**src/rtl/cache_store_buffer.sv**
```systemverilog
// Store buffer between the CPU datapath and the cache write-merge stage.
// Oldest-first drain, youngest-entry coalescing and per-byte store-to-load forwarding.
module cache_store_buffer #(
    parameter int DEPTH = 2
) (
    input  logic                     clk,
    input  logic                     reset_n,
    input  logic                     st_valid,
    output logic                     st_ready,
    input  logic [15:0]              st_addr,
    input  logic [15:0]              st_wdata,
    input  logic [1:0]               st_wmask,
    output logic                     drain_valid,
    input  logic                     drain_ready,
    output logic [15:0]              drain_addr,
    output logic [3:0]               drain_offset,
    output logic [1:0]               drain_wmask,
    output logic [7:0]               drain_lsb,
    output logic [7:0]               drain_msb,
    input  logic [15:0]              ld_addr,
    output logic [1:0]               fwd_mask,
    output logic [15:0]              fwd_data,
    output logic [$clog2(DEPTH):0]   count
);

    localparam int PW = $clog2(DEPTH);
    localparam int CW = PW + 1;

    logic [PW-1:0]    rd_ptr;
    logic [PW-1:0]    wr_ptr;
    logic [PW-1:0]    yng_ptr;
    logic [CW-1:0]    count_q;
    logic [DEPTH-1:0] entry_valid;
    logic [14:0]      entry_addr  [DEPTH];
    logic [15:0]      entry_data  [DEPTH];
    logic [1:0]       entry_wmask [DEPTH];

    logic empty;
    logic pop;
    logic merge_hit;
    logic accept;
    logic do_write;
    logic push;
    logic [PW-1:0] fwd_idx;

    // Byte address bit 0 is meaningless for word-granular entries.
    logic unused_bits;
    assign unused_bits = st_addr[0] ^ ld_addr[0];

    assign empty   = (count_q == '0);
    assign yng_ptr = wr_ptr - PW'(1);
    assign pop     = !empty && drain_ready;

    // A single entry that is being popped cannot absorb a merge; the store becomes a new entry.
    assign merge_hit = !empty
                    && (st_addr[15:1] == entry_addr[yng_ptr])
                    && !((yng_ptr == rd_ptr) && pop);

    assign st_ready = (count_q < CW'(DEPTH)) || merge_hit;
    assign accept   = st_valid && st_ready;
    assign do_write = accept && (st_wmask != 2'b00);
    assign push     = do_write && !merge_hit;
    assign count    = count_q;

    always_ff @(posedge clk or negedge reset_n) begin
        if (!reset_n) begin
            rd_ptr      <= '0;
            wr_ptr      <= '0;
            count_q     <= '0;
            entry_valid <= '0;
        end else begin
            // NOTE: non-blocking assignments so every register samples pre-edge values.
            if (pop) begin
                rd_ptr              <= rd_ptr + PW'(1);
                entry_valid[rd_ptr] <= 1'b0;
            end
            if (push) begin
                wr_ptr              <= wr_ptr + PW'(1);
                entry_valid[wr_ptr] <= 1'b1;
            end
            case ({push, pop})
                2'b10:   count_q <= count_q + CW'(1);
                2'b01:   count_q <= count_q - CW'(1);
                default: ;
            endcase
        end
    end

    // NOTE: payload storage has no reset; it is only observed through valid/count-qualified paths.
    always_ff @(posedge clk) begin
        if (push) begin
            entry_addr[wr_ptr]  <= st_addr[15:1];
            entry_data[wr_ptr]  <= st_wdata;
            entry_wmask[wr_ptr] <= st_wmask;
        end else if (do_write) begin
            entry_wmask[yng_ptr] <= entry_wmask[yng_ptr] | st_wmask;
            if (st_wmask[0]) entry_data[yng_ptr][7:0]  <= st_wdata[7:0];
            if (st_wmask[1]) entry_data[yng_ptr][15:8] <= st_wdata[15:8];
        end
    end

    assign drain_valid  = !empty;
    assign drain_offset = drain_addr[3:0];

    always_comb begin
        // NOTE: defaults first so no path through the block leaves an output unassigned (no latches).
        drain_addr  = '0;
        drain_wmask = '0;
        drain_lsb   = '0;
        drain_msb   = '0;
        if (!empty) begin
            drain_addr  = {entry_addr[rd_ptr], 1'b0};
            drain_wmask = entry_wmask[rd_ptr];
            drain_lsb   = entry_data[rd_ptr][7:0];
            drain_msb   = entry_data[rd_ptr][15:8];
        end
    end

    // Scan oldest to youngest so younger matches override older ones byte by byte.
    always_comb begin
        fwd_mask = '0;
        fwd_data = '0;
        fwd_idx  = rd_ptr;
        for (int i = 0; i < DEPTH; i++) begin
            fwd_idx = rd_ptr + PW'(i);
            if (entry_valid[fwd_idx] && (entry_addr[fwd_idx] == ld_addr[15:1])) begin
                if (entry_wmask[fwd_idx][0]) begin
                    fwd_mask[0]   = 1'b1;
                    fwd_data[7:0] = entry_data[fwd_idx][7:0];
                end
                if (entry_wmask[fwd_idx][1]) begin
                    fwd_mask[1]    = 1'b1;
                    fwd_data[15:8] = entry_data[fwd_idx][15:8];
                end
            end
        end
    end

endmodule
```
**config.mk**
```make
export PLATFORM = asap7
export DESIGN_NAME = cache_store_buffer
export DESIGN_NICKNAME = d
export VERILOG_FILES = /design/src/rtl/cache_store_buffer.sv
export SDC_FILE = /design/constraint.sdc
export NUM_CORES = 1
export LEC_CHECK = 0
export BUFFER_PORTS_ARGS = -buffer_cell BUFx2_ASAP7_75t_R
export CAP_MARGIN = 10
export CORE_MARGIN = 1.2
export CORE_UTILIZATION = 50
export CORNER = WC
export CTS_CLUSTER_DIAMETER = 15
export DETAILED_ROUTE_END_ITERATION = 7
export PLACE_DENSITY = 0.75
export SYNTH_ARGS = -nofsm -noshare
export SYNTH_HDL_FRONTEND = slang
export SYNTH_SLANG_ARGS = --single-unit
```
**constraint.sdc**
```tcl
# times in ps, capacitances in fF
create_clock -name clk -period 790 [get_ports clk]
set_clock_uncertainty 15 [all_clocks]
set_input_delay 39.5 -clock clk [delete_from_list [all_inputs] [get_ports clk]]
set_output_delay 39.5 -clock clk [all_outputs]
set_load 10 [all_outputs]
```
==> results of run 1 <==
==> registers in the layout, summed over array words and instances, names as in the netlist <==
signal and cells:
entry_data 32, entry_addr 30, entry_valid 2, count 2, entry_wmask 4, wr_ptr 1
rd_ptr 1
==> timing repair <==
| action | 4_1_cts | 5_1_grt |
|---|---|---|
| hold endpoints to repair | 73 | 2 |
| setup buffers | 2 | 1 |
| pin swaps | 3 | 3 |
| setup endpoints to repair | 16 | 16 |
| gates resized for setup | 38 | 2 |
| hold buffers | 70 | 2 |
| cloned | 1 | 0 |
==> logic make-up (layout without fill, tap and decap cells) <==
kind of cell,after synthesis,after routing
and+or+nand+nor,193,193
other,2,8
xor gates and xnor gates,34,34
buffers and inverters,103,259
DFF,72,72
AOI/OAI and AO/OA,188,188
==> power breakdown <==
part,internal (W),switching (W),leakage [nW]
clock,0.0000343,0.0000296,33.8
combinational,0.000247,0.000328,790
sequential,0.000163,0.0000481,225
total,0.000445,0.000406,1050
==> cells in the final DEF, fill, tap and decap left out, types with 8 or more instances in the layout <==
| master | n |
|---|---|
| BUFx4_ASAP7_75t_R | 9 |
| BUFx3_ASAP7_75t_R | 10 |
| BUFx2_ASAP7_75t_R | 177 |
| AO21x1_ASAP7_75t_R | 75 |
| AND2x2_ASAP7_75t_R | 53 |
| XNOR2x2_ASAP7_75t_R | 11 |
| OR3x1_ASAP7_75t_R | 39 |
| XOR2x2_ASAP7_75t_R | 23 |
| OA21x2_ASAP7_75t_R | 56 |
| DFFHQNx1_ASAP7_75t_R | 66 |
| INVx1_ASAP7_75t_R | 47 |
| NOR2x1_ASAP7_75t_R | 34 |
| NAND2x1_ASAP7_75t_R | 39 |
| BUFx6f_ASAP7_75t_R | 9 |
| OR4x1_ASAP7_75t_R | 8 |
| OAI22x1_ASAP7_75t_R | 18 |
| OA211x2_ASAP7_75t_R | 20 |
==> path summary, 6_finish.rpt <==
path,cells after the start,slack [ps],endpoint
max in group asynchronous,5,722,entry_valid[1]
worst max register to register,10,64,entry_data[1][1]
min in group clk,5,16,count[1]
worst min-delay path,5,12,count[1]
worst max-delay path,10,-2,fwd_data[14]
worst min register to register,2,87,entry_valid[1]
==> layer usage <==
metal	routed length [µm]	vias up
M1	-	2317
M2	666	3140
M4	161	79
M5	85	0
M7	0	-
M6	0	0
M3	781	387
==> metrics by stage <==
step | setup slack [ps] | std cells | power, W
floorplan | 109 | 598 | 0.000719
global placement | 50.8 | 748 | 0.000771
detailed placement | 43.2 | 748 | 0.000779
CTS | -0.753 | 837 | 0.000850
global route | -20.2 | 840 | 0.000877
finish | -1.53 | 840 | 0.000851
==> area by class of cell <==
type	count	area, µm²
flip-flops and latches	72	21.5
well taps	86	2.51
fillers	751	51.2
multi-input cells	415	43.7
clock buffers	15	1.85
repair buffers	194	15.1
clock inverters	1	0.0729
tie cells	8	0.350
inverters	49	2.26
==> critical path, stage by stage, from the launching register on <==
cell and delay [ps]:
DFFASRHQNx1_ASAP7_75t_R 109, BUFx10_ASAP7_75t_R 56, AND2x2_ASAP7_75t_R 37, AO21x1_ASAP7_75t_R 39
AO222x2_ASAP7_75t_R 65, OR3x1_ASAP7_75t_R 45, OR4x2_ASAP7_75t_R 83, OR4x1_ASAP7_75t_R 64
OA21x2_ASAP7_75t_R 55, OAI22x1_ASAP7_75t_R 38, BUFx6f_ASAP7_75t_R 43
==> Implementation_results.wiki, run 1 <==
{| class="wikitable"
! Metric !! Value
|-
| Crit end category || output pin
|-
| Number of antenna cells inserted || 0
|-
| Part of the Yosys area used for sequential elements || 30.0%
|-
| Cell area after synthesis || 71.8 µm²
|-
| M3 GRT Util || 18.5%
|-
| Wire length after detailed routing || 1700 µm
|-
| Clock latency at the later pin of the worst-skew pair || 93 ps
|-
| Normalized max-slew margin || 29.7%
|-
| Complex-gate fraction of the synthesized area || 27.7%
|-
| Simple logic cell fraction of the synthesized area || 25.5%
|-
| Vias per std cell || 7.05
|-
| Placeable core area || 139 µm²
|-
| Detail-routed net length per standard cell || 2.02 µm
|-
| Violated checks || setup timing
|-
| Min-Delay Path Class || input port to async pin
|-
| Wire length of the first global-routing pass || 2660 µm
|-
| Final slew viol count || 0
|-
| Final setup violating endpoints || 5
|-
| Register bit total from synthesis || 72
|-
| Arrival time at the worst endpoint || 737 ps
|-
| Leak Pwr || 1050 nW
|-
| Iteration-0 DRC Markers || 92
|-
| Start of the worst register-to-register path || rd_ptr
|-
| Yosys warning total || 1
|-
| Count of standard-cell rows || 43
|-
| Post-route cell area || 87.4 µm²
|-
| Post-synth top area share || 26.8%
|-
| Number of nets with antenna violations after routing || 0
|-
| Placer's final routability congestion estimate || 0.549
|-
| Worst Slack Setup Final || -1.53 ps
|-
| Ys flop type || DFFHQNx1_ASAP7_75t_R
|-
| Setup total negative slack || -5.61 ps
|-
| Number of H-tree branching levels || 3
|-
| FMAX || 1260 MHz
|-
| Fraction of registers with async set or reset after synthesis || 8.33%
|-
| Deepest clock path buffer count || 2
|-
| Clk root buf || BUFx4_ASAP7_75t_R
|-
| Type of the worst setup path || register to output pin
|-
| Transition time at the pin with the least slew margin || 225 ps
|-
| Global routing M2 resource utilization || 23.0%
|-
| Cell taking the most area after synthesis || DFFHQNx1_ASAP7_75t_R
|-
| Share of final-layout standard cells stronger than drive strength 1 || 51.7%
|-
| Count of clock tree sinks || 72
|-
| Number of instances in the synthesized netlist || 592
|-
| Crit-path max FO || 26
|-
| Ports || 114
|-
| Library cells used by synthesis || 38
|-
| Final hold violation count || 0
|-
| Worst supply voltage drop on vdd || 0.00356 V
|-
| Effective utilization at floorplan || 51.8%
|-
| Crit path time final || 792 ps
|-
| Detailed-route DRC error count || 0
|-
| Unrepaired setup endpoints after global routing || true
|-
| Layout overhead on the synthesized area || 21.8%
|-
| M4 usage in global routing || 2.89%
|-
| Worst Setup SP || rd_ptr
|-
| Kind of start point of the critical path || register
|-
| Final Cycle Share || 100%
|-
| Number of iterations in the first detailed-routing pass || 4
|-
| Die width || 14.4 µm
|-
| Status || complete, but fails checks
|-
| CTS Buf Count || 9
|-
| Height of the die || 14.4 µm
|-
| Worst hold slack after final layout || 12.1 ps
|-
| Syn Area/Cell || 0.121 µm²
|-
| Top-count cell post-synth || AO21x1_ASAP7_75t_R
|-
| TritonCTS clock tree || built
|-
| Reg clk slew, reported paths || 36 ps
|-
| Required time worst endpoint || 736 ps
|-
| HPWL after detailed placement || 1230 µm
|-
| GRT busiest layer || M2
|-
| List of most frequent post-synthesis cells || AO21x1_ASAP7_75t_R (76), DFFHQNx1_ASAP7_75t_R (66), OA21x2_ASAP7_75t_R (56), AND2x2_ASAP7_75t_R (54), INVx1_ASAP7_75t_R (47)
|-
| Post-synthesis adder-cell area fraction || 0%
|-
| Largest family of logic cells by synthesized area || compound AO/OA/AOI/OAI gates
|-
| Xor and xnor area share after synthesis || 7.60%
|-
| Maximum number of pins on one net before global-route repair || 34
|-
| Area of the die || 207 µm²
|-
| Max-capacitance violation count || 0
|-
| Port-buffer cells || 109
|-
| Via count of the first global-routing pass || 5600
|-
| Total global routing overflow || 0
|-
| Cell area after placement || 79.0 µm²
|-
| Share of the core filled with cells in the final layout || 63.1%
|-
| Power per cell area || 9740 nW/µm²
|-
| Number of vias in the routed layout || 5923
|-
| Synth top area cells || DFFHQNx1_ASAP7_75t_R (27%), AO21x1_ASAP7_75t_R (9.3%), OA21x2_ASAP7_75t_R (8.0%)
|-
| Nets@finish || 803
|-
| Total routing resource utilization after global routing || 9.81%
|}
(Power assumes the default switching activity.)
==> run 2, diff against run 1 <==
ABC_AREA = 1   (was not set)
CORE_MARGIN = 2.5   (was 1.2)
PLACE_DENSITY = 0.72   (was 0.75)
clock period = 1010 ps   (was 790 ps; I/O delays follow)
==> Implementation_results.wiki, run 2 <==
{| class="wikitable"
! Metric !! Value
|-
| Largest registers || entry_data (32), entry_addr (30), entry_wmask (4)
|-
| Number of iterations in the first detailed-routing pass || 4 (unchanged)
|-
| Die width || 19.7 µm (+37%)
|-
| Cell count after placement || 1107 (+48%)
|-
| Most common library cell in the layout ignoring fill and taps || BUFx2_ASAP7_75t_R
|-
| Port-buffer cells || 109 (unchanged)
|-
| Status || complete, no violations
|-
| Deepest clock path buffer count || 2 (unchanged)
|-
| Unrepaired setup endpoints after global routing || false
|-
| Cell taking the most area after synthesis || DFFHQNx1_ASAP7_75t_R
|-
| Crit end category || output pin
|-
| Power per cell area || 6690 nW/µm² (-31%)
|-
| Share of final-layout standard cells stronger than drive strength 1 || 27.7% (-24 points)
|-
| Yosys warning total || 1 (unchanged)
|-
| Total number of cells along the worst setup path || 11 (+1)
|-
| Wire length after detailed routing || 2310 µm (+36%)
|-
| Maximum single-stage delay on the critical path || 124 ps (+14 ps)
|-
| CTS Buf Count || 9 (unchanged)
|-
| Crit path capture || fwd_data[6]
|-
| FMAX || 1130 MHz
|-
| Setup total negative slack || 0 ps (+5.61 ps)
|-
| CP Cell Sequence || BUFx6f -> NOR2x1 -> AO21x1 -> XOR2x2 -> NOR2x1 -> NAND3x1 -> NOR2x1 -> NAND2x2 -> OR2x2 -> AOI21x1 -> BUFx2
|-
| Synth top area cells || DFFHQNx1_ASAP7_75t_R (18%), OAI21x1_ASAP7_75t_R (13%), NOR2x1_ASAP7_75t_R (11%)
|-
| Vias per std cell || 6.62 (-6.2%)
|-
| Worst Setup SP || rd_ptr
|-
| List of most frequent post-synthesis cells || NOR2x1_ASAP7_75t_R (136), NAND2x1_ASAP7_75t_R (131), OAI21x1_ASAP7_75t_R (125), INVx1_ASAP7_75t_R (112), AO21x1_ASAP7_75t_R (67)
|-
| Start of the worst register-to-register path || wr_ptr
|-
| Register bit total from synthesis || 72 (unchanged)
|-
| Worst supply voltage drop on vdd || 0.00241 V (-32%)
|-
| Kind of start point of the critical path || register
|-
| Buffers inserted during post-CTS setup optimization || 0 (-2)
|-
| Share of the core filled with cells in the final layout || 56.2% (-6.9 points)
|-
| Transition time at the pin with the least slew margin || 265 ps (+40.4 ps)
|-
| Register ranked first by flip-flop count || entry_data
|-
| Total global routing overflow || 0 (unchanged)
|-
| Number of antenna cells inserted || 0 (unchanged)
|-
| Number of instances in the synthesized netlist || 949 (+60%)
|-
| Cell family contributing the most delay on the critical path || simple AND/OR/NAND/NOR gates
|-
| Ys flop type || DFFHQNx1_ASAP7_75t_R
|-
| Normalized max-slew margin || 17.1% (-13 points)
|-
| Type of the worst setup path || register to output pin
|-
| Iteration-0 DRC Markers || 138 (+50%)
|-
| Ports || 114 (unchanged)
|-
| Detailed-route DRC error count || 0 (unchanged)
|-
| Count of fill cells added during filler insertion || 1210 (+61%)
|-
| Number of buffers and inverters on the critical path || 2 (unchanged)
|-
| Area of the die || 388 µm² (+88%)
|-
| Number of H-tree branching levels || 3 (unchanged)
|-
| Top-count cell post-synth || NOR2x1_ASAP7_75t_R
|-
| M4 usage in global routing || 3.28% (+0.40 points)
|-
| Global routing M2 resource utilization || 15.9% (-7.2 points)
|-
| Final setup violating endpoints || 0 (-5)
|-
| Effective utilization at floorplan || 51.6% (-0.19 points)
|-
| Height of the die || 19.7 µm (+37%)
|-
| M3 GRT Util || 13.9% (-4.6 points)
|-
| Path depth of the worst reg2reg path || 14 (+4)
|-
| Number of nets with antenna violations after routing || 0 (unchanged)
|-
| Final hold violation count || 0 (unchanged)
|-
| GRT busiest layer || M2
|-
| Most frequent cells in the layout || BUFx2_ASAP7_75t_R (156), NOR2x1_ASAP7_75t_R (136), NAND2x1_ASAP7_75t_R (131), OAI21x1_ASAP7_75t_R (125), INVx1_ASAP7_75t_R (111)
|-
| Setup slack, reg-to-reg || 196 ps (+132 ps)
|-
| Clk root buf || BUFx4_ASAP7_75t_R
|-
| Arrival time at the worst endpoint || 822 ps (+85 ps)
|-
| Placer's final routability congestion estimate || 0.556 (+1.3%)
|-
| Placeable core area || 209 µm² (+51%)
|-
| Crit-path max FO || 110 (+320%)
|-
| Syn Area/Cell || 0.114 µm² (-6.1%)
|-
| Reg2reg end || entry_addr[1][7]
|-
| Worst hold slack after final layout || 4.19 ps (-7.87 ps)
|-
| Detail-routed net length per standard cell || 1.99 µm (-1.5%)
|-
| Maximum number of pins on one net before global-route repair || 111 (+230%)
|-
| Max-capacitance violation count || 0 (unchanged)
|-
| Largest register FFs || 32 (unchanged)
|-
| Worst path slowest cell || BUFx6f_ASAP7_75t_R
|-
| Library cells used by synthesis || 35 (-7.9%)
|-
| TritonCTS clock tree || built
|-
| Reg clk slew, reported paths || 36 ps (about the same)
|-
| Fraction of registers with async set or reset after synthesis || 8.33% (unchanged)
|-
| Via count of the first global-routing pass || 7269 (+30%)
|-
| Count of standard-cell rows || 53 (+23%)
|-
| Number of vias in the routed layout || 7688 (+30%)
|-
| Count of clock tree sinks || 72 (unchanged)
|-
| Clock latency at the later pin of the worst-skew pair || 95 ps (+3 ps)
|-
| Post-synth top area share || 17.8% (-9.0 points)
|-
| Required time worst endpoint || 945 ps (+209 ps)
|-
| Final slew viol count || 0 (unchanged)
|-
| Count of placed standard cells in the final layout, fillers left out || 1162 (+38%)
|-
| Wire length of the first global-routing pass || 3640 µm (+37%)
|-
| Layout overhead on the synthesized area || 8.90%
|-
| Part of the Yosys area used for sequential elements || 19.9% (-10 points)
|-
| Crit path time final || 887 ps
|-
| Most common cell type on the critical path || NOR2x1_ASAP7_75t_R
|-
| Final Cycle Share || 87.9%
|-
| Total routing resource utilization after global routing || 7.23% (-2.6 points)
|-
| Nets@finish || 1105 (+38%)
|-
| Min-Delay Path Class || input port to async pin
|-
| Leak Pwr || 1230 nW (+18%)
|-
| Cell area after synthesis || 108 µm² (+51%)
|-
| HPWL after detailed placement || 1780 µm (+45%)
|}
## run 2: cell types whose count changed after synthesis, moves of 25 or more
cell	previous run	this run
INVx1_ASAP7_75t_R	47	112
OA21x2_ASAP7_75t_R	56	10
NAND2x2_ASAP7_75t_R	0	25
OAI21x1_ASAP7_75t_R	1	125
AOI21x1_ASAP7_75t_R	3	32
NAND3x1_ASAP7_75t_R	2	53
NAND2x1_ASAP7_75t_R	39	131
NOR2x1_ASAP7_75t_R	34	136
OR3x1_ASAP7_75t_R	39	0
## run 2: where the power goes
part	total [W]	internal, W	switching [W]	leakage (nW)
Clock	0.0000492	0.0000241	0.0000250	32.4
Combinational	0.000568	0.000199	0.000368	989
Sequential	0.000170	0.000127	0.0000431	213
Total	0.000788	0.000350	0.000436	1230
## run 2: area by class of cell
type / count / area [µm²] / area share (%)
Clock buffer: 13 / 1.60 / 1.36
Clock inverter: 3 / 0.248 / 0.211
Inverter: 114 / 5.12 / 4.35
Multi-Input combinational cell: 685 / 73.7 / 62.6
Sequential cell: 72 / 21.5 / 18.3
Tap cell: 106 / 3.09 / 2.63
Tie cell: 8 / 0.350 / 0.297
Timing Repair Buffer: 161 / 12.0 / 10.2
## run 2: cell families after synthesis
logic type / Yosys count / share of synthesized area [%]
flops: 72 / 19.9
other cells: 2 / 0.0809
compound gates: 251 / 25.6
simple gates: 419 / 40.3
xor+xnor: 15 / 2.24
buf+inv: 190 / 11.8
## run 2: worst min path at each step
stage	cells after the start	slack (ps)	endpoint
6_report	4	4	count[1]
5_1_grt	4	1	count[1]
4_1_cts	4	1	entry_data[1][2]
3_5_place_dp	1	35	wr_ptr
3_3_place_gp	1	35	entry_valid[0]
2_1_floorplan	0	7	count[0]
## run 2: timing repair
| action | 4_1_cts | 5_1_grt |
|---|---|---|
| endpoints found under the setup margin | 0 | 0 |
| gates resized for setup | 0 | 0 |
| endpoints found under the hold margin | 73 | 2 |
| hold buffers | 37 | 2 |
## run 2: per-layer routing
layer / routed length, µm / part of all wire [%]
M5: 99 / 4.3
M4: 249 / 11
M6: 0 / 0
M2: 884 / 38
M3: 1080 / 47
M7: 0 / 0
## run 2: worst min-delay path, stage by stage
cell and delay [ps]:
BUFx2_ASAP7_75t_R 19, BUFx2_ASAP7_75t_R 25, BUFx2_ASAP7_75t_R 24, BUFx2_ASAP7_75t_R 37
## run 2: per-stage QoR
step                setup WS [ps]  cell area, µm²  total power (W)
detailed placement            211             113         0.000743
floorplan                     378             108         0.000696
CTS                           129             118         0.000793
global route                 92.1             118         0.000822
finish                        123             118         0.000788
global placement              217             113         0.000738
==> run 3, diff against run 2 <==
--- a/config.mk
+++ b/config.mk
@@ -9,3 +9,3 @@
 export BUFFER_PORTS_ARGS = -buffer_cell BUFx2_ASAP7_75t_R
-export CAP_MARGIN = 10
+export CAP_MARGIN = 20
 export CORE_MARGIN = 2.5
@@ -14,2 +14,3 @@
 export CTS_CLUSTER_DIAMETER = 15
+export CTS_CLUSTER_SIZE = 14
 export DETAILED_ROUTE_END_ITERATION = 7
==> constraint.sdc (replaced) <==
# times in ps, capacitances in fF
create_clock -name clk -period 1010 [get_ports clk]
set_clock_uncertainty 15 [all_clocks]
set_input_delay 101 -clock clk [delete_from_list [all_inputs] [get_ports clk]]
set_output_delay 101 -clock clk [all_outputs]
set_load 10 [all_outputs]
==> Implementation_results.wiki, run 3 (synthesis gave the netlist of run 2 again) <==
{| class="wikitable"
! Metric !! Value
|-
| Count of clock tree sinks || 72 (unchanged)
|-
| Type of the worst setup path || register to output pin
|-
| Leak Pwr || 1210 nW (-1.7%)
|-
| Register area || 21.5 µm² (unchanged)
|-
| Number of antenna cells inserted || 0 (unchanged)
|-
| TritonCTS clock tree || built
|-
| Number of vias in the routed layout || 7547 (-1.8%)
|-
| Worst path slowest cell || BUFx5_ASAP7_75t_R
|-
| Placeable core area || 209 µm² (unchanged)
|-
| Max-capacitance violation count || 0 (unchanged)
|-
| Detailed-route DRC error count || 0 (unchanged)
|-
| Most common cell type on the critical path || NOR2x1_ASAP7_75t_R
|-
| Number of nets with antenna violations after routing || 0 (unchanged)
|-
| Port-buffer cells || 109 (unchanged)
|-
| CTS Buf Count || 9 (unchanged)
|-
| Die width || 19.7 µm (unchanged)
|-
| Maximum number of pins on one net before global-route repair || 80 (-28%)
|-
| Ports || 114 (unchanged)
|-
| Overall power || 0.000799 W (+1.5%)
|-
| Layout overhead on the synthesized area || 7.07%
|-
| Status || complete, no violations
|-
| Final Cycle Share || 91.5% (+3.7 points)
|-
| Total global routing overflow || 0 (unchanged)
|-
| Crit end category || output pin
|-
| Power per cell area || 6910 nW/µm² (+3.2%)
|-
| Unrepaired setup endpoints after global routing || false
|-
| Setup slack, reg-to-reg || 189 ps (-7 ps)
|-
| Required time worst endpoint || 894 ps (-50 ps)
|-
| Effective utilization at floorplan || 51.6% (unchanged)
|-
| Most common library cell in the layout ignoring fill and taps || NOR2x1_ASAP7_75t_R
|-
| Count of fill cells added during filler insertion || 1187 (-1.9%)
|-
| Number of H-tree branching levels || 3 (unchanged)
|-
| Wire length of the first global-routing pass || 3580 µm (-1.7%)
|-
| Share of final-layout standard cells stronger than drive strength 1 || 25.2% (-2.5 points)
|-
| Path depth of the worst reg2reg path || 14 (unchanged)
|-
| FMAX || 1080 MHz (-4.0%)
|-
| Cell area after placement || 113 µm² (+0.12%)
|-
| Post-route cell area || 116 µm² (-1.7%)
|-
| Setup total negative slack || 0 ps (unchanged)
|-
| Clk pwr share || 7.9% (+1.7 points)
|-
| Vias per std cell || 6.70 (+1.2%)
|-
| Start of the worst register-to-register path || wr_ptr
|-
| Transition time at the pin with the least slew margin || 260 ps (-5.66 ps)
|-
| Height of the die || 19.7 µm (unchanged)
|-
| Final slew viol count || 0 (unchanged)
|-
| Number of iterations in the first detailed-routing pass || 4 (unchanged)
|-
| Final setup violating endpoints || 0 (unchanged)
|-
| Register ranked first by flip-flop count || entry_data
|-
| Worst Setup Slack post-DPL || 202 ps (-9.29 ps)
|-
| CP Cell Sequence || BUFx5 -> NOR2x1 -> AO21x1 -> XOR2x2 -> NOR2x1 -> NAND3x1 -> NOR2x1 -> NAND2x2 -> OR2x2 -> AOI21x1 -> BUFx2
|-
| Normalized max-slew margin || 18.8% (+1.8 points)
|-
| Sequential Power Share || 21.3% (-0.3 points)
|-
| Via count of the first global-routing pass || 7087 (-2.5%)
|-
| Arrival time at the worst endpoint || 808 ps (-14 ps)
|-
| Buffers inserted during post-CTS setup optimization || 0 (unchanged)
|-
| Internal power || 0.000363 W (+3.5%)
|-
| Wire length after detailed routing || 2290 µm (-0.74%)
|-
| Kind of start point of the critical path || register
|-
| Placer's final routability congestion estimate || 0.558 (+0.40%)
|-
| Clk root buf || BUFx4_ASAP7_75t_R
|-
| Worst hold slack after final layout || 7.69 ps (+3.50 ps)
|-
| Area of combinational cells with multiple inputs || 73.7 µm² (unchanged)
|-
| Maximum single-stage delay on the critical path || 123 ps (about the same)
|-
| Clock latency at the later pin of the worst-skew pair || 94 ps (about the same)
|-
| Sw Pwr || 0.000436 W (-0.11%)
|-
| Reg2reg end || entry_addr[1][3]
|-
| Count of standard-cell rows || 53 (unchanged)
|-
| Switching share of power || 54.5% (-0.87 points)
|-
| Largest register FFs || 32 (unchanged)
|-
| Iteration-0 DRC Markers || 118 (-14%)
|-
| Crit-path max FO || 79 (-28%)
|-
| Final hold violation count || 0 (unchanged)
|-
| Gate power share || 70.8% (-1.3 points)
|-
| Deepest clock path buffer count || 2 (unchanged)
|-
| Worst supply voltage drop on vdd || 0.00251 V (+4.3%)
|-
| Most frequent cells in the layout || NOR2x1_ASAP7_75t_R (136), NAND2x1_ASAP7_75t_R (131), OAI21x1_ASAP7_75t_R (125), BUFx2_ASAP7_75t_R (120), INVx1_ASAP7_75t_R (111)
|-
| Nets@finish || 1070 (-3.2%)
|-
| HPWL after detailed placement || 1780 µm (+0.19%)
|-
| Total routing resource utilization after global routing || 7.17% (-0.057 points)
|-
| Detail-routed net length per standard cell || 2.03 µm (+2.3%)
|-
| Crit path time final || 924 ps (+36.9 ps)
|-
| Reg clk slew, reported paths || 38 ps (+2 ps)
|-
| Area of the die || 388 µm² (unchanged)
|-
| Min-Delay Path Class || input port to async pin
|-
| Largest registers || entry_data (32), entry_addr (30), entry_wmask (4)
|-
| Worst Slack Setup Final || 85.7 ps (-36.9 ps)
|}
run 3: cell types whose count changed in the layout (fill, tap and decap cells not counted), sizes merged:
| cell | delta |
|---|---|
| INV | -2 |
| BUF | -33 |
run 3: final cells by class:
class	count	area share, %
sequential	72	18.6
tie	8	0.302
timing repair buffer	126	8.11
clock buffer	15	2.10
multi-input combinational	685	63.7
clock inverter	1	0.0630
tap	106	2.67
inverter	114	4.42
run 3: per-layer routing:
layer,track usage [%],vias to the layer above,wire (µm)
M7,0,-,0
M5,2.98,4,128
M6,0,2,0
M1,-,3119,-
M2,15.0,4050,853
M3,13.6,298,1060
M4,3.65,74,245
run 3: per-stage QoR:
step | util, % | std cells
2_1_floorplan | - | 955
3_3_place_gp | 54.0 | 1110
3_5_place_dp | 54.0 | 1110
4_1_cts | 55.3 | 1127
5_1_grt | 55.3 | 1127
6_report | 55.3 | 1127
run 3: repair_timing:
item                                    in CTS  in global routing
resized for setup                            0                  0
endpoints found under the setup margin       0                  0
hold buffers                                 1                  0
hold endpoints to repair                     6                  0
run 3: power by group through the flow:
stage          clock [W]  sequential (W)  combinational [W]
2_1_floorplan          0        0.000160           0.000536
3_3_place_gp           0        0.000173           0.000566
3_5_place_dp           0        0.000173           0.000569
4_1_cts        0.0000639        0.000170           0.000570
5_1_grt        0.0000659        0.000174           0.000594
6_report       0.0000631        0.000170           0.000566
run 3: critical path: cells and delay by family (launching register included):
kind | cells | cell delay [ps]
buffers and inverters | 2 | 183
AND/OR/NAND/NOR | 6 | 285
flip-flops | 1 | 99
AO/OA/AOI/OAI | 2 | 77
XOR/XNOR | 1 | 53
run 3: how the worst max path moves through the flow:
| stage | startpoint | end | slack, ps | cells past startpoint |
|---|---|---|---|---|
| 2_1_floorplan | rd_ptr | fwd_mask[0] | 327 | 11 |
| 3_3_place_gp | rd_ptr | fwd_data[2] | 204 | 11 |
| 3_5_place_dp | rd_ptr | fwd_data[2] | 202 | 11 |
| 4_1_cts | rd_ptr | fwd_data[2] | 91 | 11 |
| 5_1_grt | rd_ptr | fwd_data[6] | 59 | 11 |
| 6_report | rd_ptr | fwd_data[2] | 86 | 11 |
